File: config.mk
export PLATFORM = asap7
export DESIGN_NAME = data_island_scheduler
export DESIGN_NICKNAME = d
export VERILOG_FILES = /design/src/rtl/data_island_scheduler.sv
export SDC_FILE = /design/constraint.sdc
export NUM_CORES = 1
export LEC_CHECK = 0
export BUFFER_PORTS_ARGS = -buffer_cell BUFx2_ASAP7_75t_R
export CORE_MARGIN = 2
export CORE_UTILIZATION = 61
export CORNER = TC
export CTS_CLUSTER_DIAMETER = 30
export DETAILED_ROUTE_END_ITERATION = 6
export GPL_ROUTABILITY_DRIVEN = 1
export PLACE_DENSITY = 0.87
export SKIP_CTS_REPAIR_TIMING = 1
export SYNTH_ARGS = -nofsm -noshare
export SYNTH_HDL_FRONTEND = slang
export SYNTH_SLANG_ARGS = --single-unit
File: constraint.sdc
# times in ps, capacitances in fF
create_clock -name clk_pixel -period 570 [get_ports clk_pixel]
set_clock_uncertainty 5 [all_clocks]
set_input_delay 171 -clock clk_pixel [delete_from_list [all_inputs] [get_ports clk_pixel]]
set_output_delay 171 -clock clk_pixel [all_outputs]
set_load 0.5 [all_outputs]
File: src/rtl/data_island_scheduler.sv
// HDMI data island sequencer: frames islands inside blanking and shares their
// packet slots between NUM_REQ sources (urgent-first, then round-robin).
module data_island_scheduler #(
  parameter int NUM_REQ     = 4,
  parameter int MAX_PACKETS = 18,
  parameter int MIN_CONTROL = 12,
  parameter int WINDOW_W    = 12
) (
  input  logic                clk_pixel,
  input  logic                reset,
  input  logic                island_window,
  input  logic [WINDOW_W-1:0] window_remaining,
  input  logic [NUM_REQ-1:0]  req,
  input  logic [NUM_REQ-1:0]  urgent,
  output logic [NUM_REQ-1:0]  grant,
  output logic [NUM_REQ-1:0]  ack,
  output logic                preamble,
  output logic                guard,
  output logic                data_island_period,
  output logic                packet_enable,
  output logic [4:0]          packet_pixel_counter
);

  localparam int CW = (MIN_CONTROL > 32) ? $clog2(MIN_CONTROL) : 5;
  localparam int PW = (NUM_REQ > 1) ? $clog2(NUM_REQ) : 1;
  localparam int KW = $clog2(MAX_PACKETS + 1);

  // 44 = preamble + lead guard + one packet + trail guard
  localparam logic [WINDOW_W-1:0] START_MIN = WINDOW_W'(44 + MIN_CONTROL);
  localparam logic [WINDOW_W-1:0] NEXT_MIN  = WINDOW_W'(35 + MIN_CONTROL);
  localparam logic [CW-1:0] PRE_LAST  = CW'(7);
  localparam logic [CW-1:0] GRD_LAST  = CW'(1);
  localparam logic [CW-1:0] PKT_LAST  = CW'(31);
  localparam logic [CW-1:0] COOL_LAST = CW'(MIN_CONTROL - 1);
  localparam logic [KW-1:0] MAX_PK    = KW'(MAX_PACKETS);
  localparam logic [PW-1:0] LAST_IDX  = PW'(NUM_REQ - 1);

  typedef enum logic [2:0] {
    S_IDLE, S_PREAMBLE, S_LEAD_GUARD, S_PACKET, S_TRAIL_GUARD, S_COOLDOWN
  } state_t;

  state_t             state, state_nx;
  logic [CW-1:0]      cnt, cnt_nx;
  logic [KW-1:0]      pkt_count, pkt_count_nx;
  logic [NUM_REQ-1:0] grant_nx;
  logic [PW-1:0]      rr_ptr, rr_nx;

  logic [NUM_REQ-1:0] urg_req, arb_gnt;
  logic               arb_urgent;
  logic [PW-1:0]      arb_idx, rr_idx, rr_inc;

  // Descending loops so the lowest index / smallest rr offset wins last.
  always_comb begin
    urg_req    = req & urgent;
    arb_urgent = |urg_req;
    arb_gnt    = '0;
    arb_idx    = '0;
    rr_idx     = '0;
    if (arb_urgent) begin
      for (int i = NUM_REQ - 1; i >= 0; i--) begin
        if (urg_req[i]) begin
          arb_gnt    = '0;
          arb_gnt[i] = 1'b1;
          arb_idx    = PW'(i);
        end
      end
    end else begin
      for (int k = NUM_REQ - 1; k >= 0; k--) begin
        rr_idx = PW'((int'(rr_ptr) + k) % NUM_REQ);
        if (req[rr_idx]) begin
          arb_gnt         = '0;
          arb_gnt[rr_idx] = 1'b1;
          arb_idx         = rr_idx;
        end
      end
    end
    rr_inc = (arb_idx == LAST_IDX) ? '0 : arb_idx + 1'b1;
  end

  always_comb begin
    state_nx     = state;
    cnt_nx       = cnt + 1'b1;
    pkt_count_nx = pkt_count;
    grant_nx     = grant;
    rr_nx        = rr_ptr;
    case (state)
      S_IDLE: begin
        cnt_nx       = '0;
        pkt_count_nx = '0;
        if (island_window && |req && window_remaining >= START_MIN)
          state_nx = S_PREAMBLE;
      end
      S_PREAMBLE: begin
        if (!island_window) begin
          state_nx = S_IDLE;
          cnt_nx   = '0;
        end else if (cnt == PRE_LAST) begin
          state_nx = S_LEAD_GUARD;
          cnt_nx   = '0;
        end
      end
      S_LEAD_GUARD: begin
        if (cnt == GRD_LAST) begin
          state_nx = S_PACKET;
          cnt_nx   = '0;
          grant_nx = arb_gnt;  // all-zero here means a null packet
          if (!arb_urgent && |req) rr_nx = rr_inc;
        end
      end
      S_PACKET: begin
        if (cnt == PKT_LAST) begin
          cnt_nx       = '0;
          pkt_count_nx = pkt_count + 1'b1;
          if (|req && pkt_count_nx < MAX_PK && island_window &&
              window_remaining >= NEXT_MIN) begin
            grant_nx = arb_gnt;
            if (!arb_urgent) rr_nx = rr_inc;
          end else begin
            state_nx = S_TRAIL_GUARD;
            grant_nx = '0;
          end
        end
      end
      S_TRAIL_GUARD: begin
        if (cnt == GRD_LAST) begin
          state_nx = S_COOLDOWN;
          cnt_nx   = '0;
        end
      end
      S_COOLDOWN: begin
        if (cnt == COOL_LAST) begin
          state_nx     = S_IDLE;
          cnt_nx       = '0;
          pkt_count_nx = '0;
        end
      end
      default: begin
        state_nx = S_IDLE;
        cnt_nx   = '0;
        grant_nx = '0;
      end
    endcase
  end

  // Outputs are flopped from the next-state decode so they line up with state.
  always_ff @(posedge clk_pixel or posedge reset) begin
    if (reset) begin
      state                <= S_IDLE;
      cnt                  <= '0;
      pkt_count            <= '0;
      rr_ptr               <= '0;
      grant                <= '0;
      ack                  <= '0;
      preamble             <= 1'b0;
      guard                <= 1'b0;
      data_island_period   <= 1'b0;
      packet_enable        <= 1'b0;
      packet_pixel_counter <= '0;
    end else begin
      state                <= state_nx;
      cnt                  <= cnt_nx;
      pkt_count            <= pkt_count_nx;
      rr_ptr               <= rr_nx;
      grant                <= grant_nx;
      ack                  <= (state_nx == S_PACKET && cnt_nx == '0) ? grant_nx : '0;
      preamble             <= (state_nx == S_PREAMBLE);
      guard                <= (state_nx == S_LEAD_GUARD) || (state_nx == S_TRAIL_GUARD);
      data_island_period   <= (state_nx == S_PACKET);
      packet_enable        <= (state_nx == S_PACKET) && (cnt_nx == '0);
      packet_pixel_counter <= (state_nx == S_PACKET) ? cnt_nx[4:0] : 5'd0;
    end
  end

endmodule

==> run summary, run 1 <==
* **Setup crit start kind** input pin
* **vias in the first global route** 1933
* **clock buffer depth** 2
* **most frequent cell after synthesis** INVx1_ASAP7_75t_R
* **most frequent cells after synthesis** INVx1_ASAP7_75t_R (38), DFFASRHQNx1_ASAP7_75t_R (32), AO21x1_ASAP7_75t_R (15), OA21x2_ASAP7_75t_R (15)
* **starting density of the core** 65.6%
* **Pwr Total** 0.115 mW
* **worst hold path class** register to register
* **R2R Path End** pkt_count[3]
* **crit path capture type** register
* **share of the yosys chip area belonging to registers** 42.0%
* **worst setup slack after placement** 151 ps
* **cell at the slowest stage of the critical path** OA221x2_ASAP7_75t_R
* **FF-to-FF setup slack** 227 ps
* **netlist area before placement** 28.9 µm²
* **Reg clk slew, reported paths** 31 ps
* **number of maximum-capacitance constraint violations** 0
* **first-pass iteration count of the detailed router** 3
* **DRC** 0
* **number of instances in the synthesized netlist** 217
* **Routed WL** 554 µm
* **final routed wire length divided by cell count** 1.67 µm
* **origin of the worst setup path** window_remaining[8]
* **endpoints failing hold** 0
* **mean number of vias per cell** 6.43
* **aggregate global routing overflow** 0
* **sequence of cells on the critical path** BUFx2 > OR4x1 > OR3x1 > OA221x2 > AO21x1 > OA211x2 > OR2x6
* **area growth from synthesis to layout** 17.9%
* **largest fanout of any net on the critical path** 5
* **cells on worst reg2reg path** 6
* **first-pass GRT wire length** 905 µm
* **Detailed Route Iter0 Violations** 51
* **count of final setup violators** 0
* **Final Non-Filler Cells** 331
* **worst supply voltage drop on vdd** 1.04 mV
* **overall global routing resource usage** 5.76%
* **FMAX** 2740 MHz
* **Slew Limit Fails** 0
* **part of the cycle the worst path needs** 64.1%
* **Die H** 10.9 µm
* **setup TNS** 0 ps
* **CTS tree** built
* **library cell with the largest summed area after synthesis** DFFASRHQNx1_ASAP7_75t_R
* **n_diodes** 0
* **RSZ-0062 raised after global routing** no
* **register bit total from synthesis** 32
* **Worst Min Path Start** pkt_count[4]
* **via count** 2127
* **async set-or-reset flop fraction in the synthesized netlist** 100%
* **placed wire-length estimate** 442 µm
* **clock network latency to the later pin of the worst-skew pair** 51 ps
* **Crit Reg-Reg Startpoint** state[1]
* **required time of the critical path** 611 ps
* **reported leakage power** 25.7 nW
* **largest stage delay on the critical path** 44 ps
* **Post-layout nets** 305
* **warning count from the yosys run** 1
* **final estimated routing congestion in global placement** 0.524
* **dominant delay contributor by cell family on the critical path** compound AO/OA/AOI/OAI gates
* **proportion of netlist area held by the largest area contributor** 42.0%
* **result of the run** complete, no violations
* **Max-Slew Margin vs Limit** 15.8%
* **top post-synthesis cells by area** DFFASRHQNx1_ASAP7_75t_R (42%), INVx1_ASAP7_75t_R (5.7%), OA21x2_ASAP7_75t_R (5.3%)
* **H-tree depth** 2
* **largest net degree at the start of global routing** 33
* **Core Box Area** 44.1 µm²
* **number of instances on the worst hold path** 1
* **count of different cell masters after synthesis** 35
* **Die X-Extent** 10.9 µm
* **worst hold margin** 55.8 ps
* **kind of critical path** input pin to register
* **measured slew at the worst slew-check pin** 269 ps
* **cell count after placement** 323
* **number of I/O port buffers** 39
* **I/O Pins** 40
* **CTS sink count** 32
* **power density over the cells** 3380 nW/µm²
* **Post-Syn Area per Cell** 0.133 µm²
* **share of post-route cells with drive strength above 1** 35.7%
* **Antenna Nets Post-Route** 0
* **Die Outline Area** 118 µm²
* **most common flop cell mapped by yosys** DFFASRHQNx1_ASAP7_75t_R
* **clk root buf** BUFx2_ASAP7_75t_R
* **CTS Buf Count** 5
* **post-layout worst setup margin** 205 ps
* **path length in cells of the critical path** 7
* **Buf+Inv Stages, Crit Path** 1
* **arrival time at the worst endpoint** 406 ps
* **terminating pin of the worst hold path** pkt_count[4]
* **standard-cell rows** 24
* **Period minus WS final** 365 ps
## kinds of logic (layout without fill, tap and decap cells)
family	Yosys count	in the layout	share of synthesized area, %
simple gates	72	72	23.0
compound gates	56	56	21.8
buf+inv	50	85	9.73
flops	32	32	42.0
xor+xnor	6	6	3.33
other cells	1	32	0.151
## metal layers
layer,vias up,part of all wire (%),routed length [µm],global-route usage [%]
M5,0,3.4,19,1.94
M7,-,0,0,0
M1,818,-,-,-
M4,21,12,65,2.86
M2,1144,38,210,12.4
M3,144,47,259,10.9
M6,0,0,0,0
## flip-flops by register name, indices dropped and copies added (netlist names), 2 cells and up
register,flops
cnt,5
packet_pixel_counter,5
pkt_count,5
ack,4
grant,4
state,3
rr_ptr,2
## per-stage QoR
step,utilization [%],area [µm²]
after detailed placement,75.7,33.4
final,77.3,34.1
after floorplan,-,30.3
after CTS,77.3,34.1
after global routing,77.3,34.1
after global placement,75.7,33.4
## cells in the final DEF, fill, tap and decap left out, types with 2 or more instances in the layout
master / n
BUFx2_ASAP7_75t_R: 45
INVx1_ASAP7_75t_R: 38
DFFASRHQNx1_ASAP7_75t_R: 32
TIEHIx1_ASAP7_75t_R: 32
OA21x2_ASAP7_75t_R: 15
AO21x1_ASAP7_75t_R: 15
NOR2x1_ASAP7_75t_R: 13
AND2x2_ASAP7_75t_R: 13
AND3x1_ASAP7_75t_R: 10
OR3x1_ASAP7_75t_R: 9
NAND2x1_ASAP7_75t_R: 9
OR2x2_ASAP7_75t_R: 7
OA211x2_ASAP7_75t_R: 7
OAI21x1_ASAP7_75t_R: 6
OR4x1_ASAP7_75t_R: 4
XOR2x2_ASAP7_75t_R: 4
AND4x1_ASAP7_75t_R: 3
AO32x1_ASAP7_75t_R: 3
AOI21x1_ASAP7_75t_R: 2
XNOR2x2_ASAP7_75t_R: 2
## worst max path at each step
stage                           to
after floorplan           grant[3]
after global placement    grant[3]
after detailed placement  grant[3]
after CTS                 grant[3]
after global routing      grant[3]
final                     grant[3]
## cell type report
cell class | count | area, µm²
inverters | 38 | 1.66
clock inverters | 1 | 0.0729
tie cells | 32 | 1.40
clock buffers | 7 | 0.642
flip-flops and latches | 32 | 12.1
well taps | 48 | 1.40
repair buffers | 39 | 2.84
multi-input cells | 134 | 13.9
fillers | 235 | 10.0
## power breakdown
group	internal, mW	total, mW	switching, mW
registers	0.0402	0.0437	0.00346
clock network	0.0187	0.0411	0.0225
logic	0.0134	0.0302	0.0167
(Power assumes the default switching activity.)
==> run 2: changes to the inputs <==
--- a/config.mk
+++ b/config.mk
@@ -7,12 +7,12 @@
 export LEC_CHECK = 0
 export BUFFER_PORTS_ARGS = -buffer_cell BUFx2_ASAP7_75t_R
 export CORE_MARGIN = 2
-export CORE_UTILIZATION = 61
+export CORE_UTILIZATION = 56
 export CORNER = TC
 export CTS_CLUSTER_DIAMETER = 30
 export DETAILED_ROUTE_END_ITERATION = 6
 export GPL_ROUTABILITY_DRIVEN = 1
-export PLACE_DENSITY = 0.87
+export PLACE_DENSITY = 0.81
 export SKIP_CTS_REPAIR_TIMING = 1
 export SYNTH_ARGS = -nofsm -noshare
 export SYNTH_HDL_FRONTEND = slang
==> constraint.sdc (replaced) <==
# times in ps, capacitances in fF
create_clock -name clk_pixel -period 380 [get_ports clk_pixel]
set_clock_uncertainty 5 [all_clocks]
set_input_delay 114 -clock clk_pixel [delete_from_list [all_inputs] [get_ports clk_pixel]]
set_output_delay 114 -clock clk_pixel [all_outputs]
set_load 0.5 [all_outputs]
==> run 2 against run 1 <==
Effect of this change: routed wire length is 4.3% lower; critical path type is now register to register; hold slack got worse by 0.35 ps; flip-flop and latch count is the same; setup slack worse by 150 ps; sequential power is 43% higher; critical path depth is 1 lower; non-clock buffer count rose by 6.
==> run summary, run 2 (same netlist as run 1, synthesis figures left out) <==
* **clk root buf** BUFx2_ASAP7_75t_R, unchanged
* **final routed wire length divided by cell count** 1.55 µm, was 1.67 µm
* **CTS Buf Count** 5, unchanged
* **H-tree depth** 2, unchanged
* **Die H** 11.2 µm, was 10.9 µm
* **Die Outline Area** 125 µm², was 118 µm²
* **DRC** 0, unchanged
* **Detailed Route Iter0 Violations** 79, was 51
* **FMAX** 3110 MHz
* **FF+latch area** 12.1 µm², unchanged
* **CTS tree** built, unchanged
* **Antenna Nets Post-Route** 0, unchanged
* **vias in the first global route** 1877, was 1933
* **Slew Limit Fails** 0, unchanged
* **Die X-Extent** 11.2 µm, was 10.9 µm
* **largest fanout of any net on the critical path** 6, was 5
* **starting density of the core** 57.8%, was 65.6%
* **power density over the cells** 5060 nW/µm², was 3380 nW/µm²
* **CTS sink count** 32, unchanged
* **first-pass iteration count of the detailed router** 6, was 3
* **clock buffer depth** 2, unchanged
* **via count** 2063, was 2127
* **number of maximum-capacitance constraint violations** 0, unchanged
* **RSZ-0062 raised after global routing** no, unchanged
* **post-layout worst setup margin** 58.9 ps, was 205 ps
* **n_diodes** 0, unchanged
* **Top Registers** cnt (5), packet_pixel_counter (5), pkt_count (5), unchanged
* **aggregate global routing overflow** 0, unchanged
* **area of the multi-input gates** 13.9 µm², unchanged
* **Final Instance Area** 34.7 µm², was 34.1 µm²
* **setup TNS** 0 ps, unchanged
* **part of the cycle the worst path needs** 84.5%
* **Routed WL** 530 µm, was 554 µm
* **overall global routing resource usage** 5.25%, was 5.76%
* **Reg clk slew, reported paths** 33 ps, was 31 ps
* **arrival time at the worst endpoint** 351 ps, was 406 ps
* **largest net degree at the start of global routing** 18, was 33
* **cell count after placement** 333, was 323
* **Pwr Total** 0.176 mW, was 0.115 mW
* **I/O Pins** 40, unchanged
* **endpoints failing hold** 0, unchanged
* **number of filler cells placed in the layout** 299, was 235
* **first-pass GRT wire length** 866 µm, was 905 µm
* **Final Non-Filler Cells** 341, was 331
* **Core Box Area** 50.0 µm², was 44.1 µm²
* **most frequent cells in the layout** BUFx2_ASAP7_75t_R (44), INVx1_ASAP7_75t_R (38), DFFASRHQNx1_ASAP7_75t_R (32), TIEHIx1_ASAP7_75t_R (32), was BUFx2_ASAP7_75t_R (45), INVx1_ASAP7_75t_R (38), DFFASRHQNx1_ASAP7_75t_R (32), TIEHIx1_ASAP7_75t_R (32)
* **clock network latency to the later pin of the worst-skew pair** 51 ps, about the same
* **most common library cell in the layout ignoring fill and taps** BUFx2_ASAP7_75t_R, unchanged
* **reported leakage power** 26.6 nW, was 25.7 nW
* **worst supply voltage drop on vdd** 1.77 mV, was 1.04 mV
* **Setup crit start kind** register, was input pin
* **area growth from synthesis to layout** 20.1%, was 17.9%
* **standard-cell rows** 26, was 24
* **kind of critical path** register to register, was input pin to register
* **dpl cell area** 34.0 µm², was 33.4 µm²
* **crit path capture type** register, unchanged
* **Period minus WS final** 321 ps
* **required time of the critical path** 410 ps, was 611 ps
* **result of the run** complete, no violations, unchanged
* **worst hold path class** register to register, unchanged
* **Max-Slew Margin vs Limit** 56.1%, was 15.8%
* **measured slew at the worst slew-check pin** 141 ps, was 269 ps
* **placed wire-length estimate** 444 µm, was 442 µm
* **share of post-route cells with drive strength above 1** 37.0%, was 35.7%
* **final estimated routing congestion in global placement** 0.553, was 0.524
* **count of final setup violators** 0, unchanged
* **mean number of vias per cell** 6.05, was 6.43
* **Post-layout nets** 311, was 305
* **worst setup slack after placement** 19.1 ps, was 151 ps
* **number of I/O port buffers** 39, unchanged
## run 2: cell types whose count changed in the layout (fill, tap and decap cells not counted)
| cell | before | now |
|---|---|---|
| BUFx3_ASAP7_75t_R | 0 | 6 |
| INVx4_ASAP7_75t_R | 0 | 1 |
| BUFx2_ASAP7_75t_R | 45 | 44 |
## run 2: path summary, 6_finish.rpt
| check | cells past startpoint | from | endpoint | slack, ps |
|---|---|---|---|---|
| max reg2reg | 6 | cnt[2] | guard | 59 |
| min | 1 | pkt_count[4] | pkt_count[4] | 55 |
| max | 6 | cnt[2] | guard | 59 |
| max in group asynchronous | 3 | reset | state[2] | 193 |
| min in group asynchronous | 2 | reset | grant[1] | 84 |
| min reg2reg | 1 | pkt_count[4] | pkt_count[4] | 55 |
## run 2: report_power, final
group	switching (mW)	internal, mW
Combinational	0.0281	0.0225
Sequential	0.00236	0.0603
Clock	0.0356	0.0267
## run 2: critical path, cell delays in order, from the launching register on
cell,delay (ps)
DFFASRHQNx1_ASAP7_75t_R,83
OR4x1_ASAP7_75t_R,50
OR2x2_ASAP7_75t_R,34
AO32x1_ASAP7_75t_R,50
AO21x1_ASAP7_75t_R,30
AOI211x1_ASAP7_75t_R,24
OA21x2_ASAP7_75t_R,28
## run 2: layer usage
metal  up-vias  wire length [µm]  GRT usage (%)
M3         115               254           10.3
M1         830                 -              -
M4          22                50           2.10
M7           -                 0              0
M6           0                 0              0
M5           0                18           1.56
M2        1096               207           11.6
## run 2: through the flow
step | util (%) | hold WS (ps)
2_1_floorplan | - | 54.3
3_3_place_gp | 67.9 | 55.8
3_5_place_dp | 67.9 | 57.3
4_1_cts | 69.4 | 55.1
5_1_grt | 69.4 | 56.6
6_report | 69.4 | 55.5
## run 2: final cells by class
cell class / count / area share [%]
Inverter: 38 / 4.79
Tie cell: 32 / 4.03
Sequential cell: 32 / 34.9
Timing Repair Buffer: 45 / 9.70
Tap cell: 52 / 4.37
Multi-Input combinational cell: 134 / 40.1
Clock buffer: 6 / 1.64
Clock inverter: 2 / 0.462
